<file path="src/rtl/score_bcd_converter_if.sv">
// Score conversion bus: binary score and start request in, packed BCD and status out.
interface score_bcd_converter_if #(
  parameter int INPUT_WIDTH    = 12,
  parameter int DECIMAL_DIGITS = 4
);
  logic [INPUT_WIDTH-1:0]      bin_in;
  logic                        start;
  logic [4*DECIMAL_DIGITS-1:0] bcd_out;
  logic                        busy;
  logic                        done;
  logic                        overflow;

  modport master (output bin_in, start, input bcd_out, busy, done, overflow);
  modport slave  (input bin_in, start, output bcd_out, busy, done, overflow);
endinterface

</file>
<file path="src/rtl/score_bcd_converter.sv">
// Bit-serial double-dabble binary-to-BCD converter; the previous result stays on
// bcd_out until the next conversion commits, so the display never sees a partial value.
module score_bcd_converter #(
  parameter int INPUT_WIDTH    = 12,
  parameter int DECIMAL_DIGITS = 4
) (
  input logic                  clk,
  input logic                  rst,
  score_bcd_converter_if.slave bus
);

  localparam int BCD_W = 4 * DECIMAL_DIGITS;
  localparam int CNT_W = $clog2(INPUT_WIDTH + 1);

  function automatic logic [63:0] pow10(input int n);
    logic [63:0] p;
    p = 64'd1;
    for (int i = 0; i < n; i++) p = p * 64'd10;
    return p;
  endfunction

  localparam logic [63:0]      MAX_DEC  = pow10(DECIMAL_DIGITS) - 64'd1;
  localparam logic [CNT_W-1:0] LAST_BIT = CNT_W'(INPUT_WIDTH - 1);
  localparam logic [BCD_W-1:0] ALL_NINE = {DECIMAL_DIGITS{4'h9}};

  typedef enum logic {IDLE, SHIFT} state_t;

  state_t                  state_q, state_next;
  logic [INPUT_WIDTH-1:0]  shift_q, shift_next;
  logic [BCD_W-1:0]        scratch_q, scratch_next;
  logic [CNT_W-1:0]        count_q, count_next;
  logic                    ovf_pend_q, ovf_pend_next;
  logic [BCD_W-1:0]        bcd_q, bcd_next;
  logic                    ovf_q, ovf_next;
  logic                    busy_q, busy_next;
  logic                    done_q, done_next;
  logic [BCD_W-1:0]        adjusted;
  logic [BCD_W+INPUT_WIDTH-1:0] shifted;
  logic [63:0]             bin_wide;

  assign bin_wide = 64'(bus.bin_in);

  always_ff @(posedge clk) begin
    if (!rst) begin
      state_q    <= IDLE;
      shift_q    <= '0;
      scratch_q  <= '0;
      count_q    <= '0;
      ovf_pend_q <= 1'b0;
      bcd_q      <= '0;
      ovf_q      <= 1'b0;
      busy_q     <= 1'b0;
      done_q     <= 1'b0;
    end else begin
      state_q    <= state_next;
      shift_q    <= shift_next;
      scratch_q  <= scratch_next;
      count_q    <= count_next;
      ovf_pend_q <= ovf_pend_next;
      bcd_q      <= bcd_next;
      ovf_q      <= ovf_next;
      busy_q     <= busy_next;
      done_q     <= done_next;
    end
  end

  always_comb begin
    state_next    = state_q;
    shift_next    = shift_q;
    scratch_next  = scratch_q;
    count_next    = count_q;
    ovf_pend_next = ovf_pend_q;
    bcd_next      = bcd_q;
    ovf_next      = ovf_q;
    busy_next     = busy_q;
    done_next     = 1'b0;
    adjusted      = scratch_q;

    // Add-3 correction keeps every nibble a valid decimal digit after the doubling shift.
    for (int i = 0; i < DECIMAL_DIGITS; i++) begin
      if (scratch_q[4*i +: 4] >= 4'd5) adjusted[4*i +: 4] = scratch_q[4*i +: 4] + 4'd3;
    end
    shifted = {adjusted, shift_q} << 1;

    case (state_q)
      IDLE: begin
        if (bus.start) begin
          shift_next    = bus.bin_in;
          scratch_next  = '0;
          count_next    = '0;
          ovf_pend_next = (bin_wide > MAX_DEC);
          busy_next     = 1'b1;
          state_next    = SHIFT;
        end
      end
      SHIFT: begin
        scratch_next = shifted[BCD_W+INPUT_WIDTH-1 -: BCD_W];
        shift_next   = shifted[INPUT_WIDTH-1:0];
        count_next   = count_q + CNT_W'(1);
        if (count_q == LAST_BIT) begin
          bcd_next   = ovf_pend_q ? ALL_NINE : shifted[BCD_W+INPUT_WIDTH-1 -: BCD_W];
          ovf_next   = ovf_pend_q;
          done_next  = 1'b1;
          busy_next  = 1'b0;
          state_next = IDLE;
        end
      end
      default: state_next = IDLE;
    endcase
  end

  assign bus.bcd_out  = bcd_q;
  assign bus.overflow = ovf_q;
  assign bus.busy     = busy_q;
  assign bus.done     = done_q;

endmodule

</file>
<file path="src/flat_wrapper.sv">
// flat-port wrapper written by rule: the top's interface ports become plain ports
module score_bcd_converter_flat 
#(
  parameter int INPUT_WIDTH    = 12,
  parameter int DECIMAL_DIGITS = 4
)
  (clk, rst, bus_bin_in, bus_start, bus_bcd_out, bus_busy, bus_done, bus_overflow);
  score_bcd_converter_if #(.INPUT_WIDTH(INPUT_WIDTH), .DECIMAL_DIGITS(DECIMAL_DIGITS)) bus_i ();
  input logic clk;
  input logic rst;
  input wire logic [$bits(bus_i.bin_in)-1:0] bus_bin_in;
  input wire logic [$bits(bus_i.start)-1:0] bus_start;
  output wire logic [$bits(bus_i.bcd_out)-1:0] bus_bcd_out;
  output wire logic [$bits(bus_i.busy)-1:0] bus_busy;
  output wire logic [$bits(bus_i.done)-1:0] bus_done;
  output wire logic [$bits(bus_i.overflow)-1:0] bus_overflow;
  assign bus_i.bin_in = bus_bin_in;
  assign bus_i.start = bus_start;
  assign bus_bcd_out = bus_i.bcd_out;
  assign bus_busy = bus_i.busy;
  assign bus_done = bus_i.done;
  assign bus_overflow = bus_i.overflow;
  score_bcd_converter #(.INPUT_WIDTH(INPUT_WIDTH), .DECIMAL_DIGITS(DECIMAL_DIGITS)) u_core (.clk(clk), .rst(rst), .bus(bus_i));
endmodule
</file>
<file path="config.mk">
export PLATFORM = asap7
export DESIGN_NAME = score_bcd_converter_flat
export DESIGN_NICKNAME = d
export VERILOG_FILES = /design/src/rtl/score_bcd_converter_if.sv /design/src/rtl/score_bcd_converter.sv /design/src/flat_wrapper.sv
export SDC_FILE = /design/constraint.sdc
export NUM_CORES = 1
export LEC_CHECK = 0
export ABC_AREA = 1
export BUFFER_PORTS_ARGS = -buffer_cell BUFx2_ASAP7_75t_R
export CAP_MARGIN = 20
export CORE_UTILIZATION = 59
export CORNER = BC
export CTS_CLUSTER_DIAMETER = 50
export DETAILED_ROUTE_END_ITERATION = 16
export PLACE_DENSITY = 0.79
export SLEW_MARGIN = 20
export SYNTH_ARGS = -nofsm -noshare
export SYNTH_HDL_FRONTEND = slang
export SYNTH_SLANG_ARGS = --single-unit
</file>
<file path="constraint.sdc">
# times in ps, capacitances in fF
create_clock -name clk -period 170 [get_ports clk]
set_input_delay 8.5 -clock clk [delete_from_list [all_inputs] [get_ports clk]]
set_output_delay 8.5 -clock clk [all_outputs]
set_load 0.5 [all_outputs]
</file>
==> summary.md, run 1 <==
| Metric | Value |
|---|---|
| Result of the run | `complete, no violations` |
| Post-route non-filler standard cell count | `approximately 420` |
| Number of warning messages in the yosys log | `1` |
| Cell occurring most often along the worst timing path | `NAND2x1_ASAP7_75t_R` |
| Total iterations of the first detailed-routing run | `3` |
| Number of H-tree levels | `2` |
| P per Cell Area | `about 19000 nW/µm²` |
| Mean instance size in the synthesized netlist | `0.1272 µm²` |
| RSZ-0062 raised after global routing | `no` |
| Fill cell total of the finished layout | `between 300 and 400` |
| Crit-path cells | `INVx5, NAND2x2, OA21x2, BUFx6f, NAND2x1, NAND2x1` |
| Core region area | `between 60 and 70 µm²` |
| Sink count of the clock tree | `51` |
| Number of I/O pins | `34` |
| Number of buffers between clock root and the deepest sink | `2` |
| Max-slew violations | `0` |
| Relative slew slack | `81.25%` |
| Count of antenna-violating nets left after detailed routing | `0` |
| Final hold viol count | `0` |
| Maximum number of pins on one net before global-route repair | `19` |
| WL/cell | `between 1 and 1.5 µm` |
| Reported leakage power | `28.17 nW` |
| Total Routing Usage GR | `7.813%` |
| Total negative setup slack | `0 ps` |
| First-pass GRT wire length | `approximately 1 mm` |
| Vias in the first global route | `2421` |
| Final-report setup violation count | `0` |
| Clock skew | `4.216 ps` |
| Port Buf Inserts | `32` |
| Hold Crit Class | `in2reg` |
| Half-perimeter wire length after placement | `443.9 µm` |
| Post-synthesis cell count | `between 300 and 400` |
| Area growth from synthesis to layout | `17.21%` |
| Row count | `29` |
| Worst Tran Pin Value | `approximately 60 ps` |
| Cell type contributing the most total cell area after synthesis | `DFFHQNx1_ASAP7_75t_R` |
| Total clock buffers created by CTS | `5` |
| Data arrival time of the critical path | `193 ps` |
| Total via count after detailed routing | `2563` |
| Multi-input logic area | `19.36 µm²` |
| Flip-flop and latch count after synthesis | `51` |
| F_max | `6238 MHz` |
| Final routed wirelength across all metal layers | `615 µm` |
| Total of max-cap violations | `0` |
| Master cell of the clock root buffer | `BUFx2_ASAP7_75t_R` |
| Y dimension of the die | `about 10 µm` |
| Critical-path top delay cell | `DFFHQNx1_ASAP7_75t_R` |
| Mapped cell area | `38.80 µm²` |
| Maximum vdd ir drop | `0.007827 V` |
| Top post-synthesis cells by area | `DFFHQNx1_ASAP7_75t_R 38%, NAND2x1_ASAP7_75t_R 11%, AOI21x1_ASAP7_75t_R 9.6%, OAI21x1_ASAP7_75t_R 7.5%, INVx1_ASAP7_75t_R 5.9%` |
| Type of element launching the critical path | `flop` |
| Number of different library cells in the post-synthesis netlist | `27` |
| Combined flip-flop and latch cell area | `14.87 µm²` |
| Top cell type's share of synthesized area | `between 30% and 40%` |
| Placer's final routability congestion estimate | `0.5543` |
| Chip Width | `10.11 µm` |
| TritonCTS clock tree | `built` |
| Fin crit period | `160.3 ps` |
| Drt first-iter violations | `34` |
| Kind of critical path | `reg2reg` |
| Highest fanout seen on the critical path | `7` |
| Commonest cells after routing, fill and taps aside | `61 x BUFx2_ASAP7_75t_R, 52 x INVx1_ASAP7_75t_R, 51 x DFFHQNx1_ASAP7_75t_R, 49 x NAND2x1_ASAP7_75t_R, 32 x AOI21x1_ASAP7_75t_R` |
| Starting density of the core | `61.58%` |
| Total nets after synthesis | `between 300 and 400` |
| Sum of M4 wire segment lengths after detailed routing | `42 µm` |
| WP data required | `203 ps` |
| Post-synthesis sequential area ratio | `38.33%` |
| M3 routed WL | `301 µm` |
| Endpoint kind of the worst setup timing path | `flop` |
| Worst skew pair latency | `42 ps` |
| Routed M2 length | `248 µm` |
| Post-route fraction of the period consumed by the critical path | `between 90% and 100%` |
| DRC violation count after routing | `0` |
| Residual overflow from global routing | `0` |
| Share of final-layout standard cells stronger than drive strength 1 | `about a third` |
| Most frequent standard cell in the layout excluding fill and tap cells | `BUFx2_ASAP7_75t_R` |
| Antenna diodes | `0` |
| Delay of the slowest cell on the worst path | `~53 ps` |
| Instance count after placement with tap cells included | `approximately 390` |
| Area enclosed by the die boundary | `102.2 µm²` |
| Clock slew seen by the registers of the worst setup and hold paths | `roughly 34 ps` |
| # nets final | `around 380` |
| Vias per cell | `6.059` |
[metrics by stage]
stage	cell area, µm²	total power, mW	util [%]	hold WS (ps)	setup slack, ps
CTS	45.10	0.8515	71.58	0.001082	6.937
global route	45.48	0.8689	72.18	0.4624	2.801
finish	45.48	0.8511	72.18	1.919	9.686
global placement	42.38	0.5603	67.28	22.88	10.89
floorplan	38.80	0.5475	-	10.80	10.57
detailed placement	42.38	0.5608	67.28	23.27	8.661
[path summary, 6_finish.rpt]
check / from / endpoint / slack, ps / cells after the start
worst min register to register: u_core.bus.bcd_out[3] / u_core.bus.bcd_out[3] / 36 / 1
worst max register to register: u_core.state_q / u_core.bus.bcd_out[13] / 10 / 6
worst max-delay path: u_core.state_q / u_core.bus.bcd_out[13] / 10 / 6
worst min-delay path: bus_bin_in[4] / u_core.shift_q[4] / 2 / 4
[routing by layer]
metal | vias to the layer above | share of wire [%] | global-route usage (%)
M3 | 108 | 49 | 15.37
M7 | - | 0 | 0
M5 | 0 | 3.6 | 2.409
M6 | 0 | 0 | 0
M4 | 27 | 6.8 | 2.230
M1 | 1075 | - | -
M2 | 1353 | 40 | 18.02
[power breakdown]
group / switching (mW) / internal [mW] / leakage, nW
Combinational: 0.0496 / 0.0411 / 18.9
Clock: 0.148 / 0.147 / 0.848
Sequential: 0.00402 / 0.461 / 8.37
[state kept, by name, indices dropped and copies added (netlist names)]
name	count
u_core.scratch_q	16
u_core.bus.busy	1
u_core.state_q	1
u_core.bus.done	1
u_core.count_q	4
u_core.bus.bcd_out	16
u_core.shift_q	12
[logic make-up (layout without fill, tap and decap cells)]
logic type      Yosys count  count (layout)  share of synthesized area, %
compound gates           90              90                         26.64
simple gates             79              79                         20.37
buf+inv                  77             137                         11.65
flops                    51              51                         38.33
xor+xnor                  7               7                         2.894
other cells               1               1                        0.1127
[cells in the mapped netlist]
cell and count:
DFFHQNx1_ASAP7_75t_R 51, BUFx2_ASAP7_75t_R 14, NOR2x2_ASAP7_75t_R 1, BUFx3_ASAP7_75t_R 5
NOR2x1_ASAP7_75t_R 5, INVx5_ASAP7_75t_R 1, NOR3x2_ASAP7_75t_R 1, OAI21x1_ASAP7_75t_R 25
NAND2x2_ASAP7_75t_R 1, AOI21x1_ASAP7_75t_R 32, AND3x1_ASAP7_75t_R 6, AO22x1_ASAP7_75t_R 12
OA21x2_ASAP7_75t_R 15, XOR2x2_ASAP7_75t_R 7, INVx3_ASAP7_75t_R 1, OA211x2_ASAP7_75t_R 1
INVx1_ASAP7_75t_R 52, BUFx6f_ASAP7_75t_R 2, NOR3x1_ASAP7_75t_R 9, BUFx12f_ASAP7_75t_R 1
INVx2_ASAP7_75t_R 1, NAND2x1_ASAP7_75t_R 49, AND2x2_ASAP7_75t_R 6, AO21x1_ASAP7_75t_R 4
TIELOx1_ASAP7_75t_R 1, AND4x1_ASAP7_75t_R 1, AO32x1_ASAP7_75t_R 1
[what timing repair did]
action	CTS	global route
setup buffers	0	2
hold buffers	23	1
resized for setup	0	1
setup endpoints to repair	0	6
hold endpoints to repair	13	2
[final cells by class]
cell class                 instances  area share, %
sequential                        51          32.70
inverter                          55          5.547
timing repair buffer              74          13.08
tap                               58          3.719
clock buffer                       8          2.276
multi-input combinational        176          42.58
tie                                1        0.09618
[worst max-delay path: cells and delay by family, from the launching register on]
family	cells	cell delay [ps]
compound gates	1	32
buf+inv	2	29
flops	1	53
simple gates	3	33
(Power assumes the default switching activity.)
==> run 2, diff against run 1 <==
- REMOVE_ABC_BUFFERS: default -> 1
==> run 2 against run 1 <==
  * Flip-flop and latch count stayed put
  * First-iteration DRC count decreased by 24%
  * Die area stayed put
  * Non-clock buffer count shrank 3
  * Wire length up 2.0%
  * Utilization is 1.2 points lower
  * Worst setup slack gained 1.1 ps
  * Critical path type unchanged
  * Critical endpoint is now u_core.bus.bcd_out[7]
  * Largest power group unchanged
==> summary.md, run 2 (synthesis gave the netlist of run 1 again) <==
| Metric | Value |
|---|---|
| Result of the run | `complete, no violations` |
| Max-slew violations | `0 (unchanged)` |
| Maximum number of pins on one net before global-route repair | `23 (+4)` |
| Worst skew pair latency | `42 ps (about the same)` |
| Y dimension of the die | `10.11 µm (unchanged)` |
| Number of H-tree levels | `2 (unchanged)` |
| Most frequent standard cell in the layout excluding fill and tap cells | `BUFx2_ASAP7_75t_R` |
| WP data required | `210 ps (+7 ps)` |
| # nets final | `376 (-0.79%)` |
| Final-report setup violation count | `0 (unchanged)` |
| Hold Crit Class | `in2reg` |
| Chip Width | `10.11 µm (unchanged)` |
| TritonCTS clock tree | `built` |
| Number of buffers between clock root and the deepest sink | `2 (unchanged)` |
| Total negative setup slack | `0 ps (unchanged)` |
| Placer's final routability congestion estimate | `0.5155 (-7.0%)` |
| Total clock buffers created by CTS | `5 (unchanged)` |
| Count of antenna-violating nets left after detailed routing | `0 (unchanged)` |
| F_max | `6283 MHz (+0.72%)` |
| Final routed wirelength across all metal layers | `627 µm (+2.0%)` |
| Clock slew seen by the registers of the worst setup and hold paths | `33 ps (-2 ps)` |
| Kind of critical path | `reg2reg` |
| DRC violation count after routing | `0 (unchanged)` |
| Maximum vdd ir drop | `0.005038 V (-36%)` |
| Share of final-layout standard cells stronger than drive strength 1 | `31.30% (-0.75 points)` |
| Area enclosed by the die boundary | `102.2 µm² (unchanged)` |
| Highest fanout seen on the critical path | `17 (+10)` |
| Post-route fraction of the period consumed by the critical path | `93.63% (-0.67 points)` |
| Total iterations of the first detailed-routing run | `2 (-1)` |
| Core region area | `63.00 µm² (unchanged)` |
| Switching Power | `0.1933 mW (-4.2%)` |
| Power after layout | `0.7895 mW (-7.2%)` |
| P per Cell Area | `17660 nW/µm² (-5.7%)` |
| Post-route setup slack | `10.83 ps (+1.144 ps)` |
| Drt first-iter violations | `26 (-24%)` |
| Total of max-cap violations | `0 (unchanged)` |
| Number of I/O pins | `34 (unchanged)` |
| Sink count of the clock tree | `51 (unchanged)` |
| Commonest cells after routing, fill and taps aside | `60 x BUFx2_ASAP7_75t_R, 52 x INVx1_ASAP7_75t_R, 51 x DFFHQNx1_ASAP7_75t_R, 49 x NAND2x1_ASAP7_75t_R, 32 x AOI21x1_ASAP7_75t_R` |
| Type of element launching the critical path | `flop` |
| Antenna diodes | `0 (unchanged)` |
| Residual overflow from global routing | `0 (unchanged)` |
| Total Routing Usage GR | `8.152% (+0.34 points)` |
| Clk network pwr share | `29.7% (-5.0 points)` |
| Master cell of the clock root buffer | `BUFx2_ASAP7_75t_R` |
| Vias per cell | `6.124 (+1.1%)` |
| Internal cell power | `0.5962 mW (-8.2%)` |
| Port Buf Inserts | `32 (unchanged)` |
| Switching part of the total | `24.48% (+0.78 points)` |
| RSZ-0062 raised after global routing | `no` |
| Worst slack at placement | `9.001 ps (+0.3399 ps)` |
| Clock skew | `3.739 ps (-0.4771 ps)` |
| Half-perimeter wire length after placement | `443.8 µm (about the same)` |
| Sequential group share of total power | `58.9% (+4.2 points)` |
| Number of gates resized after CTS | `0 (unchanged)` |
| Endpoint kind of the worst setup timing path | `flop` |
| First-pass GRT wire length | `1.066 mm (+3.7%)` |
| Data arrival time of the critical path | `199 ps (+6 ps)` |
| Row count | `29 (unchanged)` |
| WL/cell | `1.496 µm (+2.9%)` |
| Final hold viol count | `0 (unchanged)` |
| Worst Tran Pin Value | `81.25 ps (+21.26 ps)` |
| Relative slew slack | `74.61% (-6.6 points)` |
| Number of buffers inserted to repair setup after CTS | `0 (unchanged)` |
| Reported leakage power | `27.32 nW (-3.0%)` |
| Total via count after detailed routing | `2566 (+0.12%)` |
| Starting density of the core | `61.58% (unchanged)` |
| Fin crit period | `159.2 ps (-1.144 ps)` |
| Vias in the first global route | `2459 (+1.6%)` |
| Area growth from synthesis to layout | `15.26%` |
| Portion of total power attributed to combinational logic | `11.4% (+0.7 points)` |
| Worst hold slack across all endpoints | `2.516 ps (+0.5968 ps)` |
## run 2: timing repair
| action | 4_1_cts | 5_1_grt |
|---|---|---|
| setup endpoints to repair | 0 | 0 |
| endpoints found under the hold margin | 20 | 5 |
| hold buffers | 18 | 5 |
## run 2: worst paths after layout
check | from | to | slack [ps] | cells past startpoint
max | u_core.state_q | u_core.bus.bcd_out[7] | 11 | 5
max reg2reg | u_core.state_q | u_core.bus.bcd_out[7] | 11 | 5
min | rst | u_core.scratch_q[13] | 3 | 4
min reg2reg | u_core.bus.bcd_out[3] | u_core.bus.bcd_out[3] | 36 | 1
## run 2: per-layer routing
layer,vias up,wire length [µm],global-route usage [%]
M2,1365,245,17.69
M3,103,306,16.27
M4,30,42,2.839
M1,1068,-,-
M6,0,0,0
M7,-,0,0
M5,0,32,2.916
## run 2: worst max-delay path: stages (launching register included)
cell,delay [ps]
DFFHQNx1_ASAP7_75t_R,52
INVx5_ASAP7_75t_R,10
NAND2x2_ASAP7_75t_R,17
NOR3x2_ASAP7_75t_R,38
NAND2x1_ASAP7_75t_R,25
OAI21x1_ASAP7_75t_R,11
## run 2: layout make-up
class	instances	area, µm²
Timing Repair Buffer	71	5.526
Sequential cell	51	14.87
Fill cell	343	18.28
Inverter	55	2.508
Tap cell	58	1.691
Clock buffer	7	0.7144
Tie cell	1	0.04374
Multi-Input combinational cell	176	19.36
## run 2: stage by stage
step	area (µm²)	cells	utilization (%)
global route	44.72	419	70.98
global placement	42.33	389	67.18
detailed placement	42.33	389	67.18
finish	44.72	419	70.98
CTS	44.35	414	70.40
floorplan	36.79	283	-
## run 2: power groups by stage
stage,clock network (mW),logic (mW),registers [mW]
after global placement,0,0.0781,0.483
final,0.234,0.0902,0.465
after detailed placement,0,0.0781,0.483
after floorplan,0,0.0489,0.485
after CTS,0.237,0.0872,0.465
after global routing,0.249,0.0944,0.466
==> run 3, diff against run 2 <==
- BUFFER_PORTS_ARGS: -buffer_cell BUFx2_ASAP7_75t_R -> -buffer_cell BUFx3_ASAP7_75t_R
- CORE_UTILIZATION: 59 -> 63
- PLACE_DENSITY: 0.79 -> 0.83
- clock period: 170 -> 186 ps (I/O delays scaled with it)
==> run 3 against run 2 <==
  * Sequential share of layout area up 0.46 points
  * Non-clock buffer count down 8
  * Via count up 0.90%
  * Cell area down 1.4%
  * First-iteration DRC count down 15%
  * Clock power down 29%
  * Global-route usage up 0.60 points
  * Die area down 5.1%
  * Count of clock-buffer cells in the layout down 1
  * Total power down 14%
  * Wire length up 4.3%
  * Maximum frequency down 5.0%
  * Critical path type unchanged
==> summary.md, run 3 (synthesis gave the netlist of run 1 again) <==
| Metric | Value |
|---|---|
| Max-slew violations | `0 (unchanged)` |
| Most frequent standard cell in the layout excluding fill and tap cells | `INVx1_ASAP7_75t_R` |
| Relative slew slack | `73.97% (-0.64 points)` |
| RSZ-0062 raised after global routing | `no` |
| Port Buf Inserts | `32 (unchanged)` |
| Total iterations of the first detailed-routing run | `2 (unchanged)` |
| Antenna diodes | `0 (unchanged)` |
| Area enclosed by the die boundary | `96.96 µm² (-5.1%)` |
| Half-perimeter wire length after placement | `472.9 µm (+6.6%)` |
| Delay of the slowest cell on the worst path | `52 ps (about the same)` |
| Highest fanout seen on the critical path | `9 (-8)` |
| Maximum number of pins on one net before global-route repair | `18 (-22%)` |
| Post-route setup slack | `18.48 ps (+7.652 ps)` |
| Worst slack at placement | `22.25 ps (+13.25 ps)` |
| Number of gates resized after CTS | `0 (unchanged)` |
| Share of final-layout standard cells stronger than drive strength 1 | `29.55% (-1.8 points)` |
| WL/cell | `1.603 µm (+7.1%)` |
| F_max | `5970 MHz (-5.0%)` |
| Count of antenna-violating nets left after detailed routing | `0 (unchanged)` |
| Placer's final routability congestion estimate | `0.5459 (+5.9%)` |
| Vias in the first global route | `2466 (+0.28%)` |
| Worst skew pair latency | `41 ps (about the same)` |
| Residual overflow from global routing | `0 (unchanged)` |
| Vias per cell | `6.346 (+3.6%)` |
| Commonest cells after routing, fill and taps aside | `52 x INVx1_ASAP7_75t_R, 51 x DFFHQNx1_ASAP7_75t_R, 49 x NAND2x1_ASAP7_75t_R, 40 x BUFx3_ASAP7_75t_R, 32 x AOI21x1_ASAP7_75t_R` |
| Total Routing Usage GR | `8.755% (+0.60 points)` |
| Reported leakage power | `26.92 nW (-1.5%)` |
| Master cell of the clock root buffer | `BUFx2_ASAP7_75t_R` |
| CP endpoint | `u_core.bus.bcd_out[7]` |
| Terminus of the critical flop-to-flop path | `u_core.bus.bcd_out[7]` |
| P per Cell Area | `15330 nW/µm² (-13%)` |
| Starting density of the core | `66.00% (+4.4 points)` |
| Sink count of the clock tree | `51 (unchanged)` |
| Cts hold-fix bufs | `22 (+4)` |
| Maximum vdd ir drop | `0.004199 V (-17%)` |
| Fill cell total of the finished layout | `308 (-10%)` |
| Fin crit period | `167.5 ps (+8.348 ps)` |
| Post-route fraction of the period consumed by the critical path | `90.06% (-3.6 points)` |
| Power after layout | `0.6760 mW (-14%)` |
| Launch point of the critical path | `u_core.state_q` |
| Y dimension of the die | `9.847 µm (-2.6%)` |
| Hold Crit Class | `in2reg` |
| # nets final | `368 (-2.1%)` |
| WP data required | `217 ps (+6 ps)` |
| Total of max-cap violations | `0 (unchanged)` |
| First-pass GRT wire length | `1.116 mm (+4.7%)` |
| Number of buffers inserted to repair setup after CTS | `0 (unchanged)` |
| Endpoint kind of the worst setup timing path | `flop` |
| Launch instance of the worst register-to-register path | `u_core.state_q` |
| Final-report setup violation count | `0 (unchanged)` |
| Crit-path cells | `INVx5, NAND2x2, OA21x2, INVx2, OAI21x1` |
| Result of the run | `complete, no violations` |
| TritonCTS clock tree | `built` |
| Total via count after detailed routing | `2589 (+0.90%)` |
| Final hold viol count | `0 (unchanged)` |
| Critical-path top delay cell | `DFFHQNx1_ASAP7_75t_R` |
| Area growth from synthesis to layout | `13.68%` |
| Data arrival time of the critical path | `198 ps (about the same)` |
| Startpoint of the worst hold path | `rst` |
| Core region area | `58.79 µm² (-6.7%)` |
| Chip Width | `9.847 µm (-2.6%)` |
| DRC violation count after routing | `0 (unchanged)` |
| Worst Tran Pin Value | `83.30 ps (+2.049 ps)` |
| Clock skew | `3.666 ps (-0.07349 ps)` |
| Type of element launching the critical path | `flop` |
| Number of buffers between clock root and the deepest sink | `2 (unchanged)` |
| Number of H-tree levels | `2 (unchanged)` |
| Kind of critical path | `reg2reg` |
| Row count | `28 (-3.4%)` |
| Number of I/O pins | `34 (unchanged)` |
| Final routed wirelength across all metal layers | `654 µm (+4.3%)` |
| Length in cells of the worst reg-to-reg path | `5 (unchanged)` |
| Clock slew seen by the registers of the worst setup and hold paths | `31 ps (-2 ps)` |
| Total clock buffers created by CTS | `5 (unchanged)` |
| Register-to-register path setup slack | `18 ps (+8 ps)` |
| Drt first-iter violations | `22 (-15%)` |
## run 3: worst min path at each step
stage	cells past startpoint	endpoint	slack [ps]
after CTS	3	u_core.shift_q[6]	1
after global routing	3	u_core.shift_q[6]	0.1
after detailed placement	2	u_core.shift_q[0]	23
final	3	u_core.shift_q[6]	1
after floorplan	1	u_core.count_q[1]	9
after global placement	2	u_core.shift_q[0]	23
## run 3: report_power, final
| group | leakage [nW] | switching (mW) | internal (mW) |
|---|---|---|---|
| clock network | 0.261 | 0.123 | 0.0437 |
| registers | 8.37 | 0.00379 | 0.421 |
| logic | 18.3 | 0.0458 | 0.0385 |
| total | 26.9 | 0.172 | 0.503 |
## run 3: stage by stage
step           setup TNS (ps)  area (µm²)  util [%]  std cells  hold WS [ps]
2_1_floorplan          -334.9       36.79         -        283         9.429
3_3_place_gp                0       42.06     71.55        380         22.78
5_1_grt                     0       44.10     75.02        408        0.1089
3_5_place_dp                0       42.06     71.55        380         22.96
4_1_cts                     0       44.10     75.02        408        0.9951
6_report                    0       44.10     75.02        408         1.443
## run 3: metal layers
metal / GRT usage, % / up-vias / wire, µm
M1: - / 1051 / -
M2: 19.57 / 1380 / 258
M3: 17.50 / 122 / 320
M4: 2.289 / 36 / 47
M5: 3.209 / 0 / 29
M6: 0 / 0 / 0
M7: 0 / - / 0
## run 3: final cells by class
type | count | area [µm²] | area share (%)
Clock buffer | 6 | 0.4374 | 0.9917
Inverter | 55 | 2.508 | 5.686
Multi-Input combinational cell | 176 | 19.36 | 43.90
Sequential cell | 51 | 14.87 | 33.72
Tap cell | 56 | 1.633 | 3.702
Tie cell | 1 | 0.04374 | 0.09917
Timing Repair Buffer | 63 | 5.249 | 11.90
## run 3: critical path: cells and delay by family (launching register included)
family | cells | cell delay (ps)
flip-flops | 1 | 52
AO/OA/AOI/OAI | 2 | 47
buffers and inverters | 2 | 37
AND/OR/NAND/NOR | 1 | 17
